$ cat config.mk
export PLATFORM = ihp-sg13g2
export DESIGN_NAME = ecc_scrub_ctrl
export DESIGN_NICKNAME = d
export VERILOG_FILES = /design/src/rtl/ecc_scrub_ctrl.sv
export SDC_FILE = /design/constraint.sdc
export NUM_CORES = 1
export LEC_CHECK = 0
export BUFFER_PORTS_ARGS = -buffer_cell sg13g2_buf_2
export CAP_MARGIN = 20
export CORE_AREA = 35 35 225 228
export DETAILED_ROUTE_END_ITERATION = 6
export DIE_AREA = 0 0 260 263
export PLACE_DENSITY = 0.82
export SKIP_CTS_REPAIR_TIMING = 1
export SYNTH_ARGS = -nofsm -noshare
export SYNTH_HDL_FRONTEND = slang
export SYNTH_SLANG_ARGS = --single-unit
$ cat constraint.sdc
create_clock -name clk -period 1.95 [get_ports clk]
set_clock_uncertainty 0.15 [all_clocks]
set_input_delay 0.0975 -clock clk [delete_from_list [all_inputs] [get_ports clk]]
set_output_delay 0.0975 -clock clk [all_outputs]
set_load 0.05 [all_outputs]
$ cat src/rtl/ecc_scrub_ctrl.sv
// ----------------------------------------------------------------------------
// ecc_scrub_ctrl
// Background scrubber for one ECC-protected memory. Walks addresses
// 0..DEPTH-1, reads each word through the shared (arbitrated) memory port,
// presents the captured word to an external combinational dual-checker, writes
// back corrected single-bit errors, and counts/logs uncorrectable and checker
// self-compare events.
//
// Ports:
//   clk, rst_n                 clock, async active-low reset
//   scrub_en, scrub_interval   enable and idle cycles between word scrubs
//   cnt_clr                    sync clear of counters and last_err_addr
//   mem_rd_*                   read request/grant, variable-latency return
//   ecc_*_in / ecc_* inputs    captured word to checker, checker results
//   mem_wr_*                   corrected write-back request/grant
//   sbit_cnt, dbit_cnt,
//   fault_cnt, last_err_addr   saturating statistics and error log
//   err_irq, pass_done         one-cycle event pulses
//   busy                       FSM not idle
//
// state   | meaning
// --------+-----------------------------------------------------------------
// IDLE    | scrubbing disabled, address pointer retained
// WAIT    | interval countdown between words
// RD_REQ  | read request held until granted
// RD_WAIT | waiting for read data valid, captures word on arrival
// CHECK   | single cycle evaluating checker outputs
// WR_REQ  | corrected write-back held until granted
// NEXT    | advance address, flag pass completion
// ----------------------------------------------------------------------------
module ecc_scrub_ctrl #(
   parameter int DATA_WIDTH   = 64,
   parameter int PARITY_WIDTH = 8,
   parameter int ADDR_WIDTH   = 10,
   parameter int DEPTH        = 1024,
   parameter int CNT_WIDTH    = 16
) (
   input  logic                    clk,
   input  logic                    rst_n,
   input  logic                    scrub_en,
   input  logic [15:0]             scrub_interval,
   input  logic                    cnt_clr,
   output logic                    mem_rd_req,
   output logic [ADDR_WIDTH-1:0]   mem_rd_addr,
   input  logic                    mem_rd_gnt,
   input  logic                    mem_rd_vld,
   input  logic [DATA_WIDTH-1:0]   mem_rd_data,
   input  logic [PARITY_WIDTH-1:0] mem_rd_parity,
   output logic [DATA_WIDTH-1:0]   ecc_data_in,
   output logic [PARITY_WIDTH-1:0] ecc_parity_in,
   input  logic [DATA_WIDTH-1:0]   ecc_data_out,
   input  logic                    ecc_sbit_err,
   input  logic                    ecc_dbit_err,
   input  logic                    ecc_fault,
   output logic                    mem_wr_req,
   output logic [ADDR_WIDTH-1:0]   mem_wr_addr,
   output logic [DATA_WIDTH-1:0]   mem_wr_data,
   input  logic                    mem_wr_gnt,
   output logic [CNT_WIDTH-1:0]    sbit_cnt,
   output logic [CNT_WIDTH-1:0]    dbit_cnt,
   output logic [CNT_WIDTH-1:0]    fault_cnt,
   output logic [ADDR_WIDTH-1:0]   last_err_addr,
   output logic                    err_irq,
   output logic                    pass_done,
   output logic                    busy
);

   typedef enum logic [2:0] {
      S_IDLE    = 3'd0,
      S_WAIT    = 3'd1,
      S_RD_REQ  = 3'd2,
      S_RD_WAIT = 3'd3,
      S_CHECK   = 3'd4,
      S_WR_REQ  = 3'd5,
      S_NEXT    = 3'd6
   } state_t;

   localparam logic [ADDR_WIDTH-1:0] LAST_ADDR = ADDR_WIDTH'(DEPTH - 1);
   localparam logic [CNT_WIDTH-1:0]  CNT_MAX   = '1;

   state_t                  state_q, state_d;
   logic [ADDR_WIDTH-1:0]   addr_q, addr_d;
   logic [15:0]             ival_q, ival_d;
   logic [DATA_WIDTH-1:0]   rd_data_q, rd_data_d;
   logic [PARITY_WIDTH-1:0] rd_par_q, rd_par_d;
   logic [DATA_WIDTH-1:0]   wr_data_q, wr_data_d;
   logic [CNT_WIDTH-1:0]    sbit_cnt_q, sbit_cnt_d;
   logic [CNT_WIDTH-1:0]    dbit_cnt_q, dbit_cnt_d;
   logic [CNT_WIDTH-1:0]    fault_cnt_q, fault_cnt_d;
   logic [ADDR_WIDTH-1:0]   last_err_q, last_err_d;
   logic                    err_irq_q, err_irq_d;
   logic                    pass_done_q, pass_done_d;
   logic                    sbit_inc, dbit_inc, fault_inc;

   always_comb begin
      state_d     = state_q;
      addr_d      = addr_q;
      ival_d      = ival_q;
      rd_data_d   = rd_data_q;
      rd_par_d    = rd_par_q;
      wr_data_d   = wr_data_q;
      err_irq_d   = 1'b0;
      pass_done_d = 1'b0;
      sbit_inc    = 1'b0;
      dbit_inc    = 1'b0;
      fault_inc   = 1'b0;

      unique case (state_q)
         S_IDLE: begin
            if (scrub_en) begin
               if (scrub_interval == 16'd0) begin
                  state_d = S_RD_REQ;
               end else begin
                  state_d = S_WAIT;
                  ival_d  = scrub_interval;
               end
            end
         end
         S_WAIT: begin
            if (!scrub_en) begin
               state_d = S_IDLE;
            end else if (ival_q <= 16'd1) begin
               state_d = S_RD_REQ;
            end else begin
               ival_d = ival_q - 16'd1;
            end
         end
         S_RD_REQ: begin
            if (mem_rd_gnt) state_d = S_RD_WAIT;
         end
         S_RD_WAIT: begin
            if (mem_rd_vld) begin
               rd_data_d = mem_rd_data;
               rd_par_d  = mem_rd_parity;
               state_d   = S_CHECK;
            end
         end
         S_CHECK: begin
            state_d = S_NEXT;
            if (ecc_fault) begin
               fault_inc = 1'b1;
               err_irq_d = 1'b1;
            end else if (ecc_dbit_err) begin
               dbit_inc  = 1'b1;
               err_irq_d = 1'b1;
            end else if (ecc_sbit_err) begin
               sbit_inc  = 1'b1;
               wr_data_d = ecc_data_out;
               state_d   = S_WR_REQ;
            end
         end
         S_WR_REQ: begin
            if (mem_wr_gnt) state_d = S_NEXT;
         end
         S_NEXT: begin
            if (addr_q == LAST_ADDR) begin
               addr_d      = '0;
               pass_done_d = 1'b1;
            end else begin
               addr_d = addr_q + 1'b1;
            end
            // scrub_en is only sampled here once a word has started, so a
            // disable always lets the current word (and its write-back) finish
            if (!scrub_en) begin
               state_d = S_IDLE;
            end else if (scrub_interval == 16'd0) begin
               state_d = S_RD_REQ;
            end else begin
               state_d = S_WAIT;
               ival_d  = scrub_interval;
            end
         end
         default: state_d = S_IDLE;
      endcase

      // clear has priority over any same-cycle increment
      sbit_cnt_d  = sbit_cnt_q;
      dbit_cnt_d  = dbit_cnt_q;
      fault_cnt_d = fault_cnt_q;
      last_err_d  = last_err_q;
      if (cnt_clr) begin
         sbit_cnt_d  = '0;
         dbit_cnt_d  = '0;
         fault_cnt_d = '0;
         last_err_d  = '0;
      end else begin
         if (sbit_inc && (sbit_cnt_q != CNT_MAX))   sbit_cnt_d  = sbit_cnt_q + 1'b1;
         if (dbit_inc && (dbit_cnt_q != CNT_MAX))   dbit_cnt_d  = dbit_cnt_q + 1'b1;
         if (fault_inc && (fault_cnt_q != CNT_MAX)) fault_cnt_d = fault_cnt_q + 1'b1;
         if (dbit_inc || fault_inc)                 last_err_d  = addr_q;
      end
   end

   always_ff @(posedge clk or negedge rst_n) begin
      if (!rst_n) begin
         state_q     <= S_IDLE;
         addr_q      <= '0;
         ival_q      <= '0;
         rd_data_q   <= '0;
         rd_par_q    <= '0;
         wr_data_q   <= '0;
         sbit_cnt_q  <= '0;
         dbit_cnt_q  <= '0;
         fault_cnt_q <= '0;
         last_err_q  <= '0;
         err_irq_q   <= 1'b0;
         pass_done_q <= 1'b0;
      end else begin
         state_q     <= state_d;
         addr_q      <= addr_d;
         ival_q      <= ival_d;
         rd_data_q   <= rd_data_d;
         rd_par_q    <= rd_par_d;
         wr_data_q   <= wr_data_d;
         sbit_cnt_q  <= sbit_cnt_d;
         dbit_cnt_q  <= dbit_cnt_d;
         fault_cnt_q <= fault_cnt_d;
         last_err_q  <= last_err_d;
         err_irq_q   <= err_irq_d;
         pass_done_q <= pass_done_d;
      end
   end

   assign mem_rd_req    = (state_q == S_RD_REQ);
   assign mem_rd_addr   = addr_q;
   assign ecc_data_in   = rd_data_q;
   assign ecc_parity_in = rd_par_q;
   assign mem_wr_req    = (state_q == S_WR_REQ);
   assign mem_wr_addr   = addr_q;
   assign mem_wr_data   = wr_data_q;
   assign sbit_cnt      = sbit_cnt_q;
   assign dbit_cnt      = dbit_cnt_q;
   assign fault_cnt     = fault_cnt_q;
   assign last_err_addr = last_err_q;
   assign err_irq       = err_irq_q;
   assign pass_done     = pass_done_q;
   assign busy          = (state_q != S_IDLE);

endmodule

$ cat ihp-sg13g2_excerpts/config.mk
# From ihp-sg13g2/config.mk (excerpt)
# A value set with ?= is a default, which the design's own settings replace.
export DONT_USE_CELLS += \
sg13g2_lgcp_1 \
sg13g2_sighold \
sg13g2_slgcp_1 \
sg13g2_dfrbp_2
export IO_PLACER_V ?= Metal2
export IO_PLACER_H ?= Metal3
export MIN_ROUTING_LAYER    ?= Metal2
export MAX_ROUTING_LAYER    ?= Metal5
$ cat ihp-sg13g2_excerpts/tech.lef
# From ihp-sg13g2/lef/sg13g2_tech.lef (excerpt)
LAYER Metal1
  TYPE ROUTING ;
  DIRECTION HORIZONTAL ;
  PITCH 0.42 ;
  WIDTH 0.16 ;
END Metal1
LAYER Metal2
  TYPE ROUTING ;
  DIRECTION VERTICAL ;
  PITCH 0.48 ;
  WIDTH 0.20 ;
END Metal2
LAYER Metal3
  TYPE ROUTING ;
  DIRECTION HORIZONTAL ;
  PITCH 0.42 ;
  WIDTH 0.20 ;
END Metal3
LAYER Metal4
  TYPE ROUTING ;
  DIRECTION VERTICAL ;
  PITCH 0.48 ;
  WIDTH 0.20 ;
END Metal4
LAYER Metal5
  TYPE ROUTING ;
  DIRECTION HORIZONTAL ;
  PITCH 0.42 ;
  WIDTH 0.20 ;
END Metal5
# From ihp-sg13g2/lef/sg13g2_stdcell.lef (excerpt)
SITE CoreSite
  CLASS CORE ;
  SIZE 0.48 BY 3.78 ;
END CoreSite
$ cat ihp-sg13g2_excerpts/setRC.tcl
# From ihp-sg13g2/setRC.tcl (excerpt)
# Resistance in kohm and capacitance in pF, per um of wire. Final timing uses extracted values instead.
set_layer_rc -layer Metal2 -resistance 2.53519E-03 -capacitance 1.69121E-04
set_layer_rc -layer Metal3 -resistance 1.54329E-03 -capacitance 1.82832E-04
set_layer_rc -layer Metal4 -resistance 6.31424E-04 -capacitance 1.66454E-04
set_layer_rc -layer Metal5 -resistance 6.84051E-04 -capacitance 8.57431E-05
set_wire_rc -signal -resistance 2.07259E-03 -capacitance 1.73072E-04
set_wire_rc -clock -resistance 2.48603E-03 -capacitance 1.44812E-04
$ cat ihp-sg13g2_excerpts/cells.lib
/* Excerpt of the cell library that the flow read, with its values unchanged. It holds, for a
   selection of cell families, the type with the most total area after synthesis (run 1). It also
   covers part of the worst setup path after synthesis (run 1). Delay tables are given for some arcs
   of that path, cut to the rows and columns near its slews and loads. Other cells, attributes and
   tables are omitted. */
/* ihp-sg13g2/lib/sg13g2_stdcell_typ_1p20V_25C.lib */
library (sg13g2_stdcell_typ_1p20V_25C) {
  delay_model : table_lookup;
  capacitive_load_unit (1,pf);
  leakage_power_unit : "1pW";
  time_unit : "1ns";
  voltage_unit : "1V";
  nom_temperature : 25;
  nom_voltage : 1.2;
  operating_conditions (sg13g2_stdcell_typ_1p20V_25C) {
    process : 1;
    temperature : 25;
    voltage : 1.2;
  }
  lu_table_template (TIMING_DELAY_7x7ds1) {
    variable_1 : input_net_transition;
    variable_2 : total_output_net_capacitance;
  }
  cell (sg13g2_a21oi_1) {
    area : 9.072;
    cell_leakage_power : 114.477;
    pin (Y) {
      direction : "output";
      function : "!((A1*A2)+B1)";
    }
    pin (A1) {
      direction : "input";
      capacitance : 0.00301392;
    }
    pin (A2) {
      direction : "input";
      capacitance : 0.00304949;
    }
    pin (B1) {
      direction : "input";
      capacitance : 0.00287829;
    }
  }
  cell (sg13g2_and4_1) {
    area : 14.5152;
    pin (X) {
      direction : "output";
      function : "(A*B*C*D)";
      timing () {
        related_pin : "C";
        timing_sense : positive_unate;
        timing_type : combinational;
        cell_rise (TIMING_DELAY_7x7ds1) {
          index_1 ("0.174, 0.3294");
          index_2 ("0.001, 0.0234");
          values ( \
            "0.185561, 0.270213", \
            "0.219531, 0.307341" \
          );
        }
      }
    }
    pin (A) {
      direction : "input";
      capacitance : 0.00236977;
    }
    pin (B) {
      direction : "input";
      capacitance : 0.00249579;
    }
    pin (C) {
      direction : "input";
      capacitance : 0.00249119;
    }
    pin (D) {
      direction : "input";
      capacitance : 0.00249915;
    }
  }
  cell (sg13g2_buf_2) {
    area : 9.072;
    pin (X) {
      direction : "output";
      function : "A";
      timing () {
        related_pin : "A";
        timing_sense : positive_unate;
        timing_type : combinational;
        cell_fall (TIMING_DELAY_7x7ds1) {
          index_1 ("0.0186, 0.0966");
          index_2 ("0.001, 0.0468");
          values ( \
            "0.0610477, 0.122568", \
            "0.0973287, 0.160149" \
          );
        }
      }
    }
    pin (A) {
      direction : "input";
      capacitance : 0.00261926;
    }
  }
  cell (sg13g2_dfrbpq_1) {
    area : 48.9888;
    cell_leakage_power : 510.516;
    pin (Q) {
      direction : "output";
      function : "IQ";
      timing () {
        related_pin : "CLK";
        timing_sense : non_unate;
        timing_type : rising_edge;
        cell_rise (TIMING_DELAY_7x7ds1) {
          index_1 ("0.0186, 0.0966");
          index_2 ("0.0234, 0.039, 0.0648, 0.108");
          values ( \
            "0.221556, 0.264872, 0.336742, 0.456284", \
            "0.259702, 0.303134, 0.374646, 0.494267" \
          );
        }
      }
    }
    pin (CLK) {
      direction : "input";
      capacitance : 0.00276968;
    }
    pin (D) {
      direction : "input";
      capacitance : 0.00141962;
    }
    pin (RESET_B) {
      direction : "input";
      capacitance : 0.00508666;
    }
    ff (IQ,IQN) {
      clear : "RESET_B'";
      clocked_on : "CLK";
      next_state : "D";
    }
  }
  cell (sg13g2_mux2_1) {
    area : 18.144;
    cell_leakage_power : 246.339;
    pin (X) {
      direction : "output";
      function : "(!S*A0)+(S*A1)";
    }
    pin (A0) {
      direction : "input";
      capacitance : 0.00278055;
    }
    pin (A1) {
      direction : "input";
      capacitance : 0.00288461;
    }
    pin (S) {
      direction : "input";
      capacitance : 0.00505031;
    }
  }
  cell (sg13g2_nor4_2) {
    area : 21.7728;
    pin (Y) {
      direction : "output";
      function : "!(A+B+C+D)";
      timing () {
        related_pin : "D";
        timing_sense : negative_unate;
        timing_type : combinational;
        cell_rise (TIMING_DELAY_7x7ds1) {
          index_1 ("0.0186, 0.0966, 0.174");
          index_2 ("0.001, 0.0468");
          values ( \
            "0.0622659, 0.339914", \
            "0.0865372, 0.365531", \
            "0.10441, 0.392836" \
          );
        }
      }
    }
    pin (A) {
      direction : "input";
      capacitance : 0.00575888;
    }
    pin (B) {
      direction : "input";
      capacitance : 0.00571716;
    }
    pin (C) {
      direction : "input";
      capacitance : 0.00567206;
    }
    pin (D) {
      direction : "input";
      capacitance : 0.00553397;
    }
  }
  cell (sg13g2_o21ai_1) {
    area : 9.072;
    cell_leakage_power : 126.64;
    pin (Y) {
      direction : "output";
      function : "!((A1+A2)*B1)";
    }
    pin (A1) {
      direction : "input";
      capacitance : 0.00337155;
    }
    pin (A2) {
      direction : "input";
      capacitance : 0.0033406;
    }
    pin (B1) {
      direction : "input";
      capacitance : 0.00320963;
    }
  }
}
After elaboration in Yosys (flattened, before gate mapping). Cells that the tools add are included.

Add/subtract/negate cells: 5. $mul: 0. Divide/modulo/power cells: 0. Magnitude comparators: 1. Equality and inequality tests: 19. Shifts and indexed selects: 0. Multiplexer cells: 39. Bitwise gates (word level): 2. Reduce and logical (&&, ||, !) cells: 17.

Operators by type and width (count): $mux W16 (10); $add A16 B1 Y16 const B (3); $ne A16 B16 Y1 const B (3); $pmux W16 S2 (1); $mux W10 (3); $mux W3 (7); $pmux W3 S7 (1); $le A16 B1 Y1 const B (1); $logic_not A16 Y1 (1); $sub A16 B1 Y16 const B (1); $mux W1 (13); $add A10 B1 Y10 const B (1); $eq A10 B10 Y1 const B (1); $ne A2 B2 Y1 const B (5); $reduce_and A5 Y1 (2); $reduce_bool A2 Y1 (5); $eq A3 B3 Y1 const B (3); $mux W2 (4); $eq A3 B2 Y1 const B (2); $ne A2 B1 Y1 const B (3); $reduce_and A4 Y1 (1); $eq A3 B1 Y1 const B (1); $logic_and A1 B1 Y1 (3); $logic_not A3 Y1 (1); other kinds (6) (7).

Bits in registers: 225. Bits in latches: 0. Memory bits (writable): 0. ROM bits: 0. Input port bits: 162. Memories kept: 0.

Depth between registers and ports, before layout. Gate-level depths: netlist (run 1).

Depth after elaboration: 7. Depth in mapped cells: 9. Mapped depth without buffers: 5.

Least setup slack after synthesis (run 1). No wires, ideal clock.

Path type: register to register. Start point: register sbit_cnt_q[1], in the netlist sbit_cnt[1]. End point: register sbit_cnt_q[14], in the netlist sbit_cnt[14]. Library setup time: 0.127 ns. Arrival time: 1.261 ns. Data required time: 1.673 ns. Path slack: 0.412 ns. Cell stages (with the launch flop): 7. Period minus slack after synthesis: 1.538 ns. Cells stage by stage: dfrbpq_1 > nand4_1 > or2_1 > buf_2 > nor4_2 > and4_1 > nor3_2.

Word-level cells in the longest chain between the ends: 3.

Ends and longest elaborated chain: start: declaration (RTL line 87) `logic [CNT_WIDTH-1:0] sbit_cnt_q, sbit_cnt_d;`; start signal: assignment (RTL line 215) `sbit_cnt_q <= sbit_cnt_d;`; $add A16 B1 Y16 or $ne A16 B16 Y1 (tied branches) (RTL line 187) `if (sbit_inc && (sbit_cnt_q != CNT_MAX)) sbit_cnt_d = sbit_cnt_q + 1'b1;`; $mux W16 or $logic_and A1 B1 Y1 (tied branches) (RTL line 187); $mux W16 or $reduce_bool A2 Y1 (tied branches).

Parallel ways exist; a longest one is shown, timed or not. The select of a mux whose other input is x is not followed. A chain may end at the register's enable or synchronous reset.

Final worst setup path (run 1).
Start point: input scrub_interval[7]. End point: register ival_q[8].

Word-level cells in the longest chain between the ends: 3.

Ends and longest elaborated chain: start: declaration (RTL line 41) `input logic [15:0] scrub_interval,`; $logic_not A16 Y1 (RTL line 111, 166); $ne A2 B2 Y1 (no source line); $reduce_and A5 Y1 (no source line); end signal: assignment (RTL line 211) `ival_q <= ival_d;`; end: declaration (RTL line 83) `logic [15:0] ival_q, ival_d;`.

No other way between the ends.

Use of the excerpt's cells after synthesis (run 1).
Instances and area: dfrbpq_1 (count 225, area 11022.5 µm²); mux2_1 (count 138, area 2503.9 µm²); a21oi_1 (count 57, area 517.1 µm²); o21ai_1 (count 48, area 435.5 µm²); buf_2 (count 20, area 181.4 µm²); and4_1 (count 7, area 101.6 µm²); nor4_2 (count 2, area 43.5 µm²); other types (28) (count 361, area 3392.6 µm²); total (count 858, area 18198.1 µm²).

Worst setup path after synthesis (run 1), arc by arc. No wires, ideal clock.

Path type: register to register. Clock arrival at the launching flip-flop: 0.0000 ns.

Arc by arc: dfrbpq_1 (arc CLK->Q, transitions rise->rise, input slew 0.0000 ns, load 0.0648 pF, cell delay 0.3276 ns); nand4_1 (arc B->Y, transitions rise->fall, input slew 0.2689 ns, load 0.0106 pF, cell delay 0.2230 ns); or2_1 (arc B->X, transitions fall->fall, input slew 0.1822 ns, load 0.0026 pF, cell delay 0.1471 ns); buf_2 (arc A->X, transitions fall->fall, input slew 0.0316 ns, load 0.0170 pF, cell delay 0.0886 ns); nor4_2 (arc D->Y, transitions fall->rise, input slew 0.0392 ns, load 0.0254 pF, cell delay 0.2165 ns); and4_1 (arc C->X, transitions rise->rise, input slew 0.2754 ns, load 0.0057 pF, cell delay 0.2261 ns); nor3_2 (arc C->Y, transitions rise->fall, input slew 0.0550 ns, load 0.0014 pF, cell delay 0.0326 ns).

Arrival time: 1.2614 ns. Data required time: 1.6734 ns. Path slack: 0.4120 ns.

==> out/results.txt, run 1 <==
outcome -> complete, but fails checks
failing checks -> setup timing
placed cell area -> 21900 sq um
crit share post-route -> 100%
initial antenna violation count -> 1
first-pass GRT wire length -> 71300 um
vias -> 9491
vias in the first global route -> 8287
DRC Markers -> 0
R2R depth -> 7
Well Taps -> 0
top-count cell post-synth -> dfrbpq_1
First-pass DRT Iterations -> 5
Initial Utilization -> 50.8%
final WL -> 61500 um
Final Hold Fails -> 0
Final Util -> 73.0%
Net count, final -> 1625
Post-DRT Antenna Nets -> 0
synth top area cells -> dfrbpq_1 (61%), mux2_1 (14%), a21oi_1 (2.8%)
Avg Inst Size Synth -> 21.2 sq um
Filler Cell Count -> 1367
die span in x -> 260 um
Yosys Warn Count -> 1
DRT iter0 DRCs -> 712
DR WL Metal4 -> 2690 um
leakage power -> 0.867 uW
top-area cell type share of the netlist area -> 60.6%
cell area after synthesis -> 18200 sq um
max-fanout violation count -> 0
remaining global-route overflow -> 0
highest routed layer -> Metal5
Metal2 wire length -> 34500 um
PnR worst setup slack -> -0.00262 ns
Post-Synthesis Net Count -> 1020
Hold Crit Class -> primary input to flip-flop
maximum vdd ir drop -> 0.0183 V
prevailing post-synth register cell -> dfrbpq_1
I/O pin count -> 381
CORE AREA -> 35800 sq um
dpl hpwl -> 41100 um
Final min period -> 1.95 ns
Reg clk slew, reported paths -> 0.03 ns
clock latency on the worst-skew pair -> 0.29 ns
CTS max path bufs -> 3
layout cell share with drive strength beyond 1 -> 31.0%
Metal3 wire len -> 24300 um
Seq/Total Area, Yosys -> 60.6%
area of the multi-input gates -> 6400 sq um
Die ar. -> 68400 sq um
pins over their slew limit -> 0
Setup crit end kind -> flip-flop
routed len/inst -> 41.9 um
Buffers on Ports -> 380
Placer Congestion -> 0.626
Chip Height -> 263 um
vias per std cell -> 6.47
Final Non-Filler Cells -> 1467
hold path depth -> 5
final instance area -> 26200 sq um
CTS sink count -> 225
placement row count -> 50
Worst Tran Pin Value -> 0.416 ns
Cells after DPL -> 1268
largest net degree at the start of global routing -> 9
total power -> 19300 uW
final setup violating endpoints -> 1
cells after synthesis -> 858
Reg-to-Reg Start -> ival_q[8]
Pwr Density -> 739 nW/um^2
Yosys top cell by area -> dfrbpq_1
reg2reg setup slack -> 0.17 ns
Hold EP -> dbit_cnt[4]
Setup Crit Path Kind -> primary input to flip-flop
Commonest cells post-synth -> dfrbpq_1 (225), mux2_1 (138), a21oi_1 (57)
CTS tree -> built
TritonCTS Buffers -> 38
CP arrival -> 1.96 ns
R2R Path End -> ival_q[8]
Worst Path Required -> 1.96 ns
H-tree lvl count -> 3
Root Driver -> buf_8
Global Route Usage Sum -> 9.38%
maxcap violations -> 0
type of origin of the critical path -> primary input
post-synthesis register bit count -> 225
P&R area growth vs syn -> 43.8%
post-synthesis cell type count -> 35
Register Area -> 11000 sq um
f_max -> 512 MHz
crit-path max FO -> 8
HP Start -> ecc_dbit_err
Slew headroom -> 83.4%
==> logic make-up (layout without fill, tap and decap cells) <==
| group | count (synthesis) | in the layout | share of synthesized area (%) |
|---|---|---|---|
| buffers and inverters | 99 | 707 | 4.24 |
| muxes | 138 | 138 | 13.8 |
| and+or+nand+nor | 248 | 248 | 13.0 |
| DFF | 225 | 225 | 60.6 |
| xor gates and xnor gates | 21 | 21 | 1.68 |
| other | 0 | 1 | 0 |
| AOI/OAI and AO/OA | 127 | 127 | 6.72 |
==> worst max-delay path, stage by stage <==
cell and delay [ns]:
dlygate4sd3_1 0.38, buf_2 0.09, nor4_1 0.26, nand4_1 0.31
a22oi_1 0.30, buf_1 0.21, buf_2 0.17, o21ai_1 0.10
o21ai_1 0.05
==> final cells by class <==
type / count / share of cell area, %
diodes: 1 / 0.0208
flip-flops and latches: 225 / 42.1
clock inverters: 1 / 0.0208
repair buffers: 630 / 26.1
multi-input cells: 534 / 24.5
inverters: 34 / 0.714
clock buffers: 42 / 6.53
==> state kept, by name, summed over array words and instances, names as in the netlist, 8 cells and up <==
signal and flops:
mem_rd_addr 10, ecc_data_in 64, ecc_parity_in 8, fault_cnt 16, sbit_cnt 16, mem_wr_data 64
dbit_cnt 16, last_err_addr 10, ival_q 16
==> power by group <==
| part | switching [uW] | total (uW) | internal [uW] |
|---|---|---|---|
| clock | 1450 | 4250 | 2790 |
| combinational | 4000 | 6030 | 2020 |
| sequential | 748 | 9060 | 8310 |
==> cells in the final DEF, fill, tap and decap left out, drive strengths merged, types with 2 or more instances in the layout <==
| cell type | instances |
|---|---|
| a21o | 9 |
| a21oi | 57 |
| a221oi | 4 |
| a22oi | 9 |
| and2 | 17 |
| and3 | 13 |
| and4 | 7 |
| buf | 517 |
| dfrbpq | 225 |
| dlygate4sd3 | 155 |
| inv | 35 |
| mux2 | 138 |
| nand2 | 46 |
| nand2b | 3 |
| nand3 | 30 |
| nand3b | 6 |
| nand4 | 13 |
| nor2 | 47 |
| nor2b | 4 |
| nor3 | 19 |
| nor4 | 19 |
| o21ai | 48 |
| or2 | 8 |
| or3 | 14 |
| or4 | 2 |
| xnor2 | 14 |
| xor2 | 7 |
==> worst max path at each step <==
stage	start	end	slack, ns	cells past startpoint
after floorplan	sbit_cnt[1]	sbit_cnt[14]	0.41	6
after global placement	scrub_interval[15]	ival_q[9]	0.31	8
after detailed placement	scrub_interval[15]	ival_q[11]	0.22	8
after CTS	state_q[2]	sbit_cnt[9]	0.22	6
after global routing	scrub_interval[8]	ival_q[8]	-0.12	9
final	scrub_interval[7]	ival_q[8]	-0.003	9
==> stage by stage <==
stage	hold slack, ns	setup TNS, ns	setup slack, ns
3_3_place_gp	0.136	0	0.310
5_1_grt	0.00447	-0.266	-0.121
3_5_place_dp	0.137	0	0.222
2_1_floorplan	0.0445	0	0.412
6_report	0.000676	-0.00262	-0.00262
4_1_cts	-0.177	0	0.217
==> per-layer routing <==
layer | global-route usage, % | up-vias
Metal1 | - | 4410
Metal2 | 24.2 | 4722
Metal3 | 14.3 | 355
Metal4 | 0.0623 | 4
Metal5 | 0 | -
(Power assumes the default switching activity.)
==> run 2: changes to the inputs <==
Settings changed: ABC_AREA set to 1, CORE_AREA 35 35 225 228 to 35 35 226 229, DIE_AREA 0 0 260 263 to 0 0 261 264, PLACE_DENSITY 0.82 to 0.81.
==> run 2 against run 1 <==
The run now ends clean; sequential share of layout area fell by 0.98 points; synthesized cell count rose by 9.9%; register-to-register slack got worse by 0.11 ns; global-route usage barely moved; synthesized area rose by 0.69%; core utilization rose by 1.5 points; clock-buffer cell count did not move; fmax rose by 3.1%; worst hold slack improved by 0.00088 ns; non-clock buffer count rose by 47; critical endpoint is now dbit_cnt[8]; largest cell class unchanged; highest routed layer unchanged.
==> out/results.txt, run 2 <==
outcome -> finished clean
Seq/Total Area, Yosys -> 60.2%
Metal3 Use GR -> 15.2%
Pwr Density -> 739 nW/um^2
H-tree lvl count -> 3
Reg-to-Reg Start -> dbit_cnt[1]
top-count cell post-synth -> dfrbpq_1
Clock power frac -> 21.5%
remaining global-route overflow -> 0
R2R Path End -> dbit_cnt[8]
max-fanout violation count -> 0
Metal2 Use GR -> 23.0%
Worst Path Required -> 1.97 ns
commonest non-fill, non-tap cells in the layout -> buf_2 (391), dfrbpq_1 (215), dlygate4sd3_1 (156)
crit-path cells -> nand2_2 > nor2_2 > nand2_2 > nor2b_2 > nand2_2 > nor2b_2 > nand2_2 > nor2b_2 > nand3_1 > nor3_2 > nand3_1 > nand2_2 > buf_1 > buf_1 > nand3_1 > nand2_1
Yosys top cell by area -> dfrbpq_1
Commonest cells post-synth -> dfrbpq_1 (225), mux2_1 (136), nand2_1 (118)
CTS max path bufs -> 3
die span in x -> 261 um
crit-path max FO -> 5
routing usage on Metal4 -> 0.279%
First-pass DRT Iterations -> 5
Setup crit end kind -> flip-flop
cell area after synthesis -> 18300 sq um
maximum vdd ir drop -> 0.0139 V
final setup violating endpoints -> 0
Net Sw Frac -> 32.7%
prevailing post-synth register cell -> dfrbpq_1
largest net degree at the start of global routing -> 9
P&R area growth vs syn -> 46.4%
total power -> 19800 uW
CORE AREA -> 36000 sq um
Post-Synthesis Net Count -> 1105
layout cell share with drive strength beyond 1 -> 30.1%
Global Route Usage Sum -> 9.42%
Root Driver -> buf_8
Setup Crit Path Kind -> flip-flop to flip-flop
crit share post-route -> 97.2%
CTS tree -> built
initial antenna violation count -> 1
Reg clk slew, reported paths -> 0.03 ns
largest stage delay on the critical path -> 0.20 ns
routed len/inst -> 39.0 um
reg2reg setup slack -> 0.06 ns
pins over their slew limit -> 0
cell family with most CP delay -> simple AND/OR/NAND/NOR gates
Metal3 wire len -> 26900 um
placement row count -> 50
cells after synthesis -> 943
post-synthesis cell type count -> 29
Hold Crit Class -> primary input to flip-flop
Post-DRT Antenna Nets -> 0
Placer Congestion -> 0.661
vias in the first global route -> 8714
CP arrival -> 1.91 ns
CP max-delay cell -> dfrbpq_2
Avg Inst Size Synth -> 19.4 sq um
most used cell, CP -> nand2_2
type of origin of the critical path -> flip-flop
PnR worst setup slack -> 0.0553 ns
HP Start -> ecc_fault
vias -> 10000
Die ar. -> 68900 sq um
Combinational Power Share -> 32.2%
TritonCTS Buffers -> 38
post-synthesis register bit count -> 225
Worst Tran Pin Value -> 0.493 ns
sequential share of power -> 46.3%
Int Pwr -> 13400 uW
synth top area cells -> dfrbpq_1 (60%), mux2_1 (13%), nand2_1 (4.7%)
CTS sink count -> 225
leakage power -> 0.841 uW
worst path bufs/invs -> 2
Slew headroom -> 80.3%
Well Taps -> 0
Psw -> 6480 uW
Final Hold Fails -> 0
DRT iter0 DRCs -> 751
final WL -> 63000 um
Initial Utilization -> 50.9%
setup TNS -> 0 ns
R2R depth -> 16
vias per std cell -> 6.22
maxcap violations -> 0
Yosys Warn Count -> 1
most common cell after layout, fill and taps aside -> buf_2
Most Used Layer, Global Route -> Metal2
dpl hpwl -> 42600 um
first-pass GRT wire length -> 72600 um
Net count, final -> 1772
Hold EP -> last_err_addr[5]
top-area cell type share of the netlist area -> 60.2%
Place WS -> -0.0349 ns
hold path depth -> 4
Chip Height -> 264 um
I/O pin count -> 381
clock latency on the worst-skew pair -> 0.29 ns
f_max -> 528 MHz
Buffers on Ports -> 380
Metal2 wire length -> 33200 um
DR WL Metal4 -> 2910 um
Final min period -> 1.89 ns
DRC Markers -> 0
==> run 2: final cells by class <==
cell class	instances	area [sq um]
timing repair buffer	677	7160
clock buffer	42	1710
fill	1393	9190
antenna	1	5.44
clock inverter	1	5.44
sequential	225	11000
multi-input combinational	591	6480
inverter	77	425
==> run 2: tightest hold or removal path: cells and delay by family <==
family	cells	cell delay [ns]
compound gates	2	0.16
buf+inv	1	0.07
simple gates	1	0.07
==> run 2: power groups by stage <==
stage	Combinational (uW)	Clock [uW]	Sequential, uW
floorplan	1620	0	11200
CTS	5930	4220	9040
global placement	5830	0	9010
detailed placement	5870	0	9070
global route	6630	4420	9270
finish	6380	4260	9190
==> run 2: kinds of logic (layout without fill, tap and decap cells) <==
logic type	after synthesis	after routing	share of synthesized area (%)
buffers and inverters	127	797	4.64
AOI/OAI and AO/OA	71	71	3.56
and+or+nand+nor	373	373	17.3
other	0	1	0
xor gates and xnor gates	11	11	0.871
muxes	136	136	13.5
DFF	225	225	60.2
==> run 2: how the worst max path moves through the flow <==
stage                startpoint      endpoint  cells after the start
floorplan           sbit_cnt[0]  sbit_cnt[10]                     14
global placement    dbit_cnt[0]   dbit_cnt[2]                     16
detailed placement  dbit_cnt[0]   dbit_cnt[2]                     16
CTS                 dbit_cnt[0]   dbit_cnt[3]                     16
global route          ival_q[1]     ival_q[0]                     15
finish              dbit_cnt[1]   dbit_cnt[8]                     16
==> run 2: metal layers <==
| layer | up-vias | share of wire [%] |
|---|---|---|
| Metal4 | 6 | 4.6 |
| Metal3 | 406 | 43 |
| Metal5 | - | 0.11 |
| Metal1 | 4692 | - |
| Metal2 | 4931 | 53 |
==> run 2: stage by stage <==
stage | cell area [sq um] | cells | hold WS [ns] | util (%)
after floorplan | 18300 | 943 | 0.0445 | -
after global placement | 22300 | 1383 | 0.130 | 61.8
after detailed placement | 22300 | 1383 | 0.132 | 61.8
after CTS | 24000 | 1426 | -0.173 | 66.5
after global routing | 26800 | 1614 | 0.0197 | 74.5
final | 26800 | 1614 | 0.00155 | 74.5
==> run 3: changes to the inputs <==
Settings changed: CELL_PAD_IN_SITES_DETAIL_PLACEMENT set to 0, CELL_PAD_IN_SITES_GLOBAL_PLACEMENT set to 1, CORE_AREA 35 35 226 229 to 35 35 251 254, DIE_AREA 0 0 261 264 to 0 0 286 289, PLACE_DENSITY 0.81 to not set, PLACE_DENSITY_LB_ADDON set to 0.1.
==> run 3 against run 2 <==
The run now ends with hold timing unresolved; clock-buffer cell count unchanged; non-clock buffer count decreased by 6; cell area about the same; first-iteration DRC count down 49%; wire length fell by 11%; die area is 20% higher; fmax rose by 3.0%; register-to-register slack better by 0.05 ns; highest routed layer is now Metal4.
==> out/results.txt, run 3 (synthesis gave the netlist of run 2 again) <==
outcome -> complete, but fails checks
failing checks -> hold timing
Int Pwr -> 13400 uW
placement row count -> 57
Global Route Usage Sum -> 7.95%
CTS max path bufs -> 3
H-tree lvl count -> 3
leakage power -> 1.45 uW
DRC Markers -> 0
final setup violating endpoints -> 0
worst hold slack -> -0.0215 ns
Initial Utilization -> 39.5%
max-fanout violation count -> 0
dpl hpwl -> 43300 um
Setup Crit Path Kind -> flip-flop to flip-flop
Filler Cell Count -> 2423
Post-DRT Antenna Nets -> 0
layout cell share with drive strength beyond 1 -> 29.9%
Net count, final -> 1766
reg2reg setup slack -> 0.11 ns
placed cell area -> 22300 sq um
largest net degree at the start of global routing -> 9
Final Hold Fails -> 2
pins over their slew limit -> 0
routed len/inst -> 35.1 um
clock latency on the worst-skew pair -> 0.29 ns
initial antenna violation count -> 0
Combinational Power Share -> 31.9%
TritonCTS Buffers -> 38
setup TNS -> 0 ns
remaining global-route overflow -> 0
Buffers on Ports -> 380
maxcap violations -> 0
Reg clk slew, reported paths -> 0.03 ns
Setup crit end kind -> flip-flop
final instance area -> 26800 sq um
final WL -> 56300 um
Worst Path Required -> 1.97 ns
CTS sink count -> 225
area of the multi-input gates -> 6490 sq um
Final min period -> 1.84 ns
Register Area -> 11000 sq um
die span in x -> 286 um
Psw -> 6060 uW
crit-path max FO -> 8
DRT iter0 DRCs -> 381
I/O pin count -> 381
Placer Congestion -> 0.621
CP arrival -> 1.86 ns
Final Util -> 57.8%
crit share post-route -> 94.4%
Hold Crit Class -> primary input to flip-flop
Chip Height -> 289 um
vias in the first global route -> 8889
maximum vdd ir drop -> 0.0128 V
Pwr Density -> 723 nW/um^2
vias per std cell -> 5.58
commonest non-fill, non-tap cells in the layout -> buf_2 (388), dfrbpq_1 (219), dlygate4sd3_1 (158)
CORE AREA -> 46400 sq um
vias -> 8968
first-pass GRT wire length -> 72400 um
sequential share of power -> 46.4%
RSZ-0062 raised after global routing -> true
Worst Tran Pin Value -> 0.326 ns
most common cell after layout, fill and taps aside -> buf_2
Root Driver -> buf_8
P&R area growth vs syn -> 46.5%
antenna diode count -> 0
CTS tree -> built
type of origin of the critical path -> flip-flop
Clock power frac -> 21.7%
Slew headroom -> 87.0%
Well Taps -> 0
f_max -> 544 MHz
Die ar. -> 82700 sq um
Net Sw Frac -> 31.2%
First-pass DRT Iterations -> 4
run 3: layout make-up:
cell class	instances	share of cell area, %
flip-flops and latches	225	41.1
repair buffers	671	26.8
multi-input cells	591	24.2
clock buffers	42	6.37
inverters	77	1.58
clock inverters	1	0.0203
run 3: power groups by stage:
| stage | Combinational, uW | Sequential [uW] | Clock [uW] |
|---|---|---|---|
| finish | 6190 | 9020 | 4210 |
| global route | 6510 | 9130 | 4410 |
| CTS | 5970 | 8990 | 4260 |
| detailed placement | 5920 | 9040 | 0 |
| global placement | 5960 | 9000 | 0 |
| floorplan | 1620 | 11200 | 0 |
run 3: worst max-delay path, stage by stage (launching register included):
cell and delay (ns):
dfrbpq_1 0.21, inv_1 0.07, nor3_2 0.11, nand4_1 0.17, nor3_2 0.12, nand4_1 0.17
nor3_2 0.16, nand3_1 0.18, nand2_2 0.09, buf_2 0.14, inv_2 0.08, nand2_1 0.05
nand2_1 0.05
run 3: stage by stage:
step	instances	setup slack (ns)	power, uW
after global placement	1390	0.0518	15000
after detailed placement	1390	0.0247	15000
after global routing	1607	-0.0490	20000
final	1607	0.110	19400
after floorplan	943	0.00489	12800
after CTS	1433	0.00959	19200
run 3: path summary, 6_finish.rpt:
check                              endpoint  depth (start not counted)         start
min in group asynchronous       dbit_cnt[6]                          2         rst_n
setup reg to reg               fault_cnt[4]                         12  fault_cnt[2]
hold reg to reg                  ival_q[11]                          2    ival_q[11]
max in group asynchronous  ecc_parity_in[3]                          5         rst_n
setup / recovery               fault_cnt[4]                         12  fault_cnt[2]
hold / removal             last_err_addr[5]                          4  ecc_dbit_err
run 3: layer usage:
layer	GRT usage [%]	wire, um
Metal4	0	594
Metal2	18.3	29500
Metal3	13.9	26300
Metal5	0	0
